$ cat config.mk
export PLATFORM = ihp-sg13g2
export DESIGN_NAME = fetch_unit
export DESIGN_NICKNAME = d
export VERILOG_FILES = /design/src/rtl/cpu_pkg.sv /design/src/rtl/fetch_unit.sv
export SDC_FILE = /design/constraint.sdc
export NUM_CORES = 1
export LEC_CHECK = 0
export BUFFER_PORTS_ARGS = -buffer_cell sg13g2_buf_2
export CORE_MARGIN = 18
export CORE_UTILIZATION = 45
export CTS_BUF_LIST = sg13g2_buf_2
export DETAILED_ROUTE_END_ITERATION = 10
export PLACE_DENSITY_LB_ADDON = 0.15
export SLEW_MARGIN = 0
export SYNTH_ARGS = -nofsm -noshare
export SYNTH_HDL_FRONTEND = slang
export SYNTH_SLANG_ARGS = --single-unit
$ cat constraint.sdc
create_clock -name clk -period 2.1 [get_ports clk]
set_clock_uncertainty 0.1 [all_clocks]
set_input_delay 0.315 -clock clk [delete_from_list [all_inputs] [get_ports clk]]
set_output_delay 0.315 -clock clk [all_outputs]
set_load 0.05 [all_outputs]
$ cat src/rtl/cpu_pkg.sv
// Shared CPU definitions: datapath widths, the halt encoding and fetch states.
package cpu_pkg;
  localparam int ADDR_W = 8;
  localparam int INSTR_W = 16;
  localparam logic [INSTR_W-1:0] HALT_INSTR = 16'h0000;

  typedef enum logic {
    RUN    = 1'b0,
    HALTED = 1'b1
  } state_t;
endpackage

$ cat src/rtl/fetch_unit.sv
// Instruction fetch: drives the ROM from pc, holds one instruction in ir for
// decode with a valid/ready handshake, honours branch redirects and a halt word.
module fetch_unit #(
  parameter int ADDR_W = cpu_pkg::ADDR_W,
  parameter int INSTR_W = cpu_pkg::INSTR_W,
  parameter logic [ADDR_W-1:0] RESET_PC = '0,
  parameter logic [INSTR_W-1:0] HALT_INSTR = cpu_pkg::HALT_INSTR
) (
  input  logic               clk,
  input  logic               rst,
  output logic [ADDR_W-1:0]  rom_addr,
  input  logic [INSTR_W-1:0] rom_instr,
  output logic [INSTR_W-1:0] ir,
  output logic [ADDR_W-1:0]  ir_pc,
  output logic               ir_valid,
  input  logic               ir_ready,
  input  logic               br_taken,
  input  logic [ADDR_W-1:0]  br_target,
  output logic               halted,
  output logic [15:0]        instr_count
);
  import cpu_pkg::*;

  localparam logic [ADDR_W-1:0] PC_ONE = {{(ADDR_W-1){1'b0}}, 1'b1};

  state_t              r_state, w_state_nxt;
  logic [ADDR_W-1:0]   r_pc, w_pc_nxt;
  logic [INSTR_W-1:0]  r_ir, w_ir_nxt;
  logic [ADDR_W-1:0]   r_ir_pc, w_ir_pc_nxt;
  logic                r_ir_valid, w_ir_valid_nxt;
  logic [15:0]         r_cnt;
  logic                w_load;
  logic                w_deliver;

  assign w_load    = (r_state == RUN) && !br_taken && (!r_ir_valid || ir_ready);
  // A word handed over in the same cycle as a redirect is squashed, not counted.
  assign w_deliver = r_ir_valid && ir_ready && !br_taken;

  always_comb begin
    w_state_nxt    = r_state;
    w_pc_nxt       = r_pc;
    w_ir_nxt       = r_ir;
    w_ir_pc_nxt    = r_ir_pc;
    w_ir_valid_nxt = r_ir_valid;
    if (br_taken) begin
      w_state_nxt    = RUN;
      w_pc_nxt       = br_target;
      w_ir_valid_nxt = 1'b0;
    end else if (w_load) begin
      if (rom_instr == HALT_INSTR) begin
        w_state_nxt    = HALTED;
        w_ir_valid_nxt = 1'b0;
      end else begin
        w_ir_nxt       = rom_instr;
        w_ir_pc_nxt    = r_pc;
        w_ir_valid_nxt = 1'b1;
        w_pc_nxt       = r_pc + PC_ONE;
      end
    end
  end

  always_ff @(posedge clk) begin
    if (rst) begin
      r_state    <= RUN;
      r_pc       <= RESET_PC;
      r_ir       <= '0;
      r_ir_pc    <= '0;
      r_ir_valid <= 1'b0;
      r_cnt      <= '0;
    end else begin
      r_state    <= w_state_nxt;
      r_pc       <= w_pc_nxt;
      r_ir       <= w_ir_nxt;
      r_ir_pc    <= w_ir_pc_nxt;
      r_ir_valid <= w_ir_valid_nxt;
      if (w_deliver && (r_cnt != 16'hFFFF))
        r_cnt <= r_cnt + 16'd1;
    end
  end

  assign rom_addr    = r_pc;
  assign ir          = r_ir;
  assign ir_pc       = r_ir_pc;
  assign ir_valid    = r_ir_valid;
  assign halted      = (r_state == HALTED);
  assign instr_count = r_cnt;
endmodule

==> impl_metrics.py, run 1 <==
metrics = {
    "setup_path": {
        "critical_path_buf_inv_count": 2,
        "cpMostUsedCell": "buf_1",
        "critPathTopFamily": "simple AND/OR/NAND/NOR gates",
        "cp.required_ns": 2.14,
        "critPathLaunchType": "flip-flop",
        "worstPathCellList": "nor2b_1 -> nor3_1 -> and2_1 -> buf_1 -> buf_1 -> nand2_1 -> a21oi_1",
        "r2r_slack_ns": 0.65,
        "reg2regPathDepth": 7,
        "worstReg2RegStart": "ir_valid$_SDFFE_PP0P_",
        "max_stage_delay_ns": 0.21,
        "crit_cells": 7,
        "crit_fanout": 8,
        "worstSetupPathType": "flip-flop to flip-flop",
        "crit_arrival_ns": 1.49,
        "worst_r2r_endpoint": "ir[14]$_SDFFE_PP0P_",
        "crit_path_end_kind": "flip-flop",
        "slowest_stage": "dfrbpq_1",
    },
    "power": {
        "switching_share_pct": 19.1,
        "peakVddDrop_mv": 4.61,
        "p_int_uw": 1460,
        "powerDensity_mw_per_mm2": 319,
        "p_comb_share_pct": 10.0,
        "p_seq_share_pct": 73.6,
        "clock_power_share_pct": 16.4,
        "p_switching_uw": 344,
        "power.leakage_uw": 0.275,
    },
    "hold_path": {
        "worstHoldEndpoint": "halted$_SDFFE_PP0P_",
        "hold_start": "br_taken",
        "hp-class": "input pin to flip-flop",
        "hold_path_depth": 2,
    },
    "timing": {
        "period_minus_slack_ns": 1.45,
        "drv_slew": 0,
        "hold_slack_ns": 0.110,
        "drv_fanout": 0,
        "slew_headroom_pct": 83.6,
        "timing.final.hold_violations": 0,
        "final-setup-viol-count": 0,
        "tns_ns": 0,
        "rsz0062_at_grt": "false",
        "worst-slew-pin-transition_ns": 0.411,
        "period_share_pct": 69.0,
        "fmax_mhz": 690,
    },
    "clock_tree": {
        "cts_buffer_depth": 2,
        "cts_hold_buf": 0,
        "ctsResizeCount": 0,
        "cts_setup_buffers": 0,
        "clk_latency_ns": 0.26,
        "cts.sinks": 50,
        "cts_tree": "built",
        "cts-root-buf": "buf_2",
        "cts_made_buffers": 9,
        "htreeDepth": 3,
        "clk_pin_slew_worst_paths_ns": 0.08,
    },
    "routing": {
        "ant_nets": 0,
        "drt_wl_total_um": 8830,
        "drt_iter0_markers": 109,
        "wl_per_cell_um": 21.3,
        "drcViolationCount": 0,
        "vias": 2156,
        "viasPerCell": 5.21,
        "first_pass_iters": 4,
    },
    "logic_synthesis": {
        "synth.distinct_cells": 29,
        "ys_ff_latch": 50,
        "synth_common_cells": "nand2_1 (56), dfrbpq_1 (50), a21oi_1 (32)",
        "synth.area.top_cells": "dfrbpq_1 (54%), nand2_1 (9.0%), a21oi_1 (6.4%)",
        "yosysTopAreaCell": "dfrbpq_1",
        "synth_warnings": 1,
        "synthesis.area_mm2": 0.00450,
        "synth_top_area_share_pct": 54.4,
        "syn_avg_cell_area_um2": 16.6,
        "syn_inst": 271,
        "synth-main-ff-cell": "dfrbpq_1",
        "ys_seq_area_share_pct": 54.4,
        "synth.most_common_cell": "nand2_1",
    },
    "floorplanning": {
        "tap_cells": 0,
        "fp.dieW_um": 136,
        "rows": 26,
        "initial_core_util_pct": 46.1,
        "dieArea_mm2": 0.0185,
        "num_io_pins": 78,
        "die_h_um": 136,
        "core_mm2": 0.00977,
    },
    "cells_and_area": {
        "final_nets": 438,
        "layout-drive-gt1-share_pct": 22.7,
        "stdcell_count": 414,
        "area_growth_pct": 25.9,
        "n_fill_cell": 568,
        "diodes": 0,
    },
    "place": {
        "port_buffers": 77,
        "dp_hpwl_um": 7060,
        "dp_cells": 399,
        "place_congestion": 0.506,
    },
    "global_routing": {
        "grt_pass1_vias": 2245,
        "grt_pass1_wl_um": 14000,
        "grt_overflow_total": 0,
        "grt_start_max_net_pins": 9,
        "track_usage_pct": 6.81,
        "antenna_found_initial": 0,
    },
    "run": {
        "drv_cap": 0,
    },
    "run_status": {
        "status": "finished, final reports clean",
    },
}
## cells by family after synthesis
logic type | count (synthesis) | synth area share, %
and+or+nand+nor | 135 | 26.8
DFF | 50 | 54.4
AOI/OAI and AO/OA | 48 | 10.3
buffers and inverters | 23 | 3.79
xor gates and xnor gates | 14 | 4.51
other | 1 | 0.161
## metrics by stage
stage / power [uW] / cell area [um2] / util [%] / setup WS, ns
finish: 1810 / 5670 / 58.1 / 0.651
global route: 1870 / 5670 / 58.1 / 0.471
CTS: 1820 / 5670 / 58.1 / 0.643
detailed placement: 1540 / 5560 / 56.9 / 0.458
global placement: 1540 / 5560 / 56.9 / 0.473
floorplan: 1470 / 4860 / - / 0.660
## worst max-delay path by stage
stage | from | to | slack [ns]
6_report | ir_valid$_SDFFE_PP0P_ | ir[14]$_SDFFE_PP0P_ | 0.65
3_3_place_gp | rom_instr[15] | ir[13]$_SDFFE_PP0P_ | 0.47
5_1_grt | ir_valid$_SDFFE_PP0P_ | ir[14]$_SDFFE_PP0P_ | 0.47
3_5_place_dp | rom_instr[15] | ir[9]$_SDFFE_PP0P_ | 0.46
4_1_cts | ir_valid$_SDFFE_PP0P_ | ir[9]$_SDFFE_PP0P_ | 0.64
2_1_floorplan | instr_count[2]$_SDFFE_PP0P_ | instr_count[11]$_SDFFE_PP0P_ | 0.66
## layer usage
metal   vias to the layer above  global-route usage [%]  wire, um
Metal1                     1194                       -         -
Metal2                      946                    17.2      4710
Metal3                       16                    10.8      4020
Metal4                        0                       0       106
Metal5                        -                       0         0
## layout make-up
class                           count  area [um2]  area share (%)
Clock buffer                        9        81.6            1.44
Inverter                            8        43.5           0.768
Sequential cell                    50        2450            43.2
Timing Repair Buffer               94         824            14.5
Clock inverter                      6        32.7           0.576
Tie cell                           50         363            6.40
Multi-Input combinational cell    197        1880            33.1
## layout by cell type, fill, tap and decap left out, drive strengths merged, types with 2 or more instances in the layout
master	count
nand3b	2
dfrbpq	50
nor4	7
xor2	11
a22oi	2
buf	103
or3	3
and3	5
and2	4
nand2	56
nor3	9
nand4	9
inv	14
tiehi	50
nor2	24
nor2b	4
nand3	10
xnor2	3
a221oi	4
o21ai	9
a21oi	32
## state kept, by name (all words and copies together), names as in the netlist
signal,count
halted,1
instr_count,16
ir,16
ir_pc,8
ir_valid,1
rom_addr,8
## power by group through the flow
stage	clock (uW)	combinational (uW)	sequential, uW
after floorplan	0	60.5	1410
after global placement	0	178	1360
after detailed placement	0	180	1360
after CTS	310	180	1330
after global routing	349	197	1330
final	297	180	1330
Note: power is estimated with default switching activity, not from simulation.
==> run 2: changes to the inputs <==
==> constraint.sdc (replaced) <==
create_clock -name clk -period 1.2 [get_ports clk]
set_clock_uncertainty 0.1 [all_clocks]
set_input_delay 0.18 -clock clk [delete_from_list [all_inputs] [get_ports clk]]
set_output_delay 0.18 -clock clk [all_outputs]
set_load 0.05 [all_outputs]
==> run 2 against run 1 <==
  * The flow now finishes with violations (setup timing)
  * Routed wire length rose by 9.1%
  * Worst hold slack got worse by 0.071 ns
  * Via count grew 11%
  * Clock-buffer cell count increased by 1
  * Sequential power increased by 75%
  * Combinational power increased by 110%
  * Total power increased by 80%
  * First-iteration DRC count decreased by 27%
  * Utilization grew 7.2 points
==> impl_metrics.py, run 2 (same netlist as run 1, synthesis figures left out) <==
metrics = {
    "global_routing": {
        "antenna_found_initial": 0,
        "grt_pass1_vias": 2489,
        "globalRoutemetal3Util_pct": 11.9,
        "grt_overflow_total": 0,
        "grt_start_max_net_pins": 9,
        "busiest_layer": "Metal2",
        "grt_pass1_wl_um": 15100,
        "track_usage_pct": 7.24,
        "use_metal2_pct": 17.7,
        "grtUsagemetal4_pct": 0,
    },
    "timing": {
        "worst-slew-pin-transition_ns": 0.235,
        "worst_slack_ns": -0.0141,
        "rsz0062_at_grt": "true",
        "period_minus_slack_ns": 1.21,
        "drv_slew": 0,
        "period_share_pct": 101,
        "final-setup-viol-count": 1,
        "hold_slack_ns": 0.0396,
        "timing.final.hold_violations": 0,
        "slew_headroom_pct": 90.6,
        "fmax_mhz": 824,
        "drv_fanout": 0,
    },
    "place": {
        "port_buffers": 77,
        "place_congestion": 0.533,
        "dp_cells": 440,
        "preCtsSetupSlack_ns": -0.210,
        "dp_hpwl_um": 7700,
        "placed_cell_area_mm2": 0.00595,
    },
    "setup_path": {
        "worstSetupPathType": "flip-flop to flip-flop",
        "worst_r2r_endpoint": "instr_count[4]$_SDFFE_PP0P_",
        "reg2regPathDepth": 8,
        "crit_path_end_kind": "flip-flop",
        "cp.required_ns": 1.23,
        "critPathLaunchType": "flip-flop",
        "worstReg2RegStart": "instr_count[3]$_SDFFE_PP0P_",
        "crit_arrival_ns": 1.24,
        "crit_fanout": 5,
        "r2r_slack_ns": -0.01,
    },
    "clock_tree": {
        "cts_tree": "built",
        "clk_pin_slew_worst_paths_ns": 0.08,
        "htreeDepth": 3,
        "clk_latency_ns": 0.26,
        "cts.sinks": 50,
        "cts_buffer_depth": 2,
        "cts-root-buf": "buf_2",
        "cts_made_buffers": 9,
    },
    "power": {
        "peakVddDrop_mv": 8.05,
        "p_total_uw": 3250,
        "powerDensity_mw_per_mm2": 510,
        "power.leakage_uw": 0.242,
    },
    "floorplanning": {
        "num_io_pins": 78,
        "dieArea_mm2": 0.0185,
        "initial_core_util_pct": 46.1,
        "fp.dieW_um": 136,
        "rows": 26,
        "core_mm2": 0.00977,
        "die_h_um": 136,
        "tap_cells": 0,
    },
    "cells_and_area": {
        "layout_commonest_cell": "buf_2",
        "diodes": 0,
        "final_nets": 499,
        "area_growth_pct": 41.4,
        "final_cell_mix": "buf_2 (95), buf_1 (55), nand2_1 (53), tiehi (50), dfrbpq_1 (38)",
        "stdcell_count": 476,
        "stdcell_area_mm2": 0.00637,
        "layout-drive-gt1-share_pct": 28.2,
    },
    "hold_path": {
        "worstHoldEndpoint": "rom_addr[6]$_SDFFE_PP0P_",
        "hp-class": "input pin to flip-flop",
        "hold_start": "br_target[6]",
        "hold_path_depth": 3,
    },
    "routing": {
        "viasPerCell": 5.05,
        "drt_wl_total_um": 9630,
        "drt_iter0_markers": 80,
        "first_pass_iters": 4,
        "ant_nets": 0,
        "vias": 2403,
        "drcViolationCount": 0,
        "wl_per_cell_um": 20.2,
    },
    "run_status": {
        "violations": "setup timing",
        "status": "finished with violations",
    },
    "run": {
        "drv_cap": 0,
    },
}
[run 2: final cells by class]
class                           count  area (um2)
Clock buffer                       10        90.7
Clock inverter                      6        32.7
Fill cell                         519        3400
Inverter                            8        43.5
Multi-Input combinational cell    197        1930
Sequential cell                    50        2470
Tie cell                           50         363
Timing Repair Buffer              155        1440
[run 2: what timing repair did]
item,in CTS,in global routing
hold buffers,4,1
hold endpoints to repair,4,1
pin swaps,5,13
gates resized for setup,0,17
setup endpoints to repair,3,38
setup buffers,2,13
[run 2: per-layer routing]
| metal | vias up | wire [um] |
|---|---|---|
| Metal2 | 1038 | 4970 |
| Metal4 | 0 | 297 |
| Metal5 | - | 0 |
| Metal1 | 1319 | - |
| Metal3 | 46 | 4360 |
[run 2: power breakdown]
group / internal (uW) / switching (uW) / total (uW)
clock: 180 / 361 / 542
sequential: 2300 / 26.1 / 2330
combinational: 144 / 236 / 380
total: 2630 / 624 / 3250
[run 2: worst max-delay path by stage]
stage / start / end / depth (start not counted)
after detailed placement: rom_instr[7] / ir[8]$_SDFFE_PP0P_ / 7
final: instr_count[3]$_SDFFE_PP0P_ / instr_count[4]$_SDFFE_PP0P_ / 8
after floorplan: instr_count[3]$_SDFFE_PP0P_ / instr_count[0]$_SDFFE_PP0P_ / 5
after global placement: rom_instr[7] / ir[7]$_SDFFE_PP0P_ / 7
after global routing: instr_count[3]$_SDFFE_PP0P_ / instr_count[8]$_SDFFE_PP0P_ / 7
after CTS: instr_count[8]$_SDFFE_PP0P_ / instr_count[12]$_SDFFE_PP0P_ / 6
[run 2: per-stage QoR]
step | TNS, ns | util (%)
after floorplan | -0.878 | -
after global placement | -2.90 | 61.0
after detailed placement | -4.99 | 61.0
after CTS | 0 | 63.1
after global routing | -0.974 | 65.2
final | -0.0141 | 65.2
[run 2: worst max-delay path: stages, from the launching register on]
cell and delay (ns):
dfrbpq_2 0.22, nand4_1 0.11, buf_2 0.12, buf_1 0.08, buf_1 0.08, buf_1 0.06
buf_1 0.07, or3_2 0.18, a21oi_1 0.07
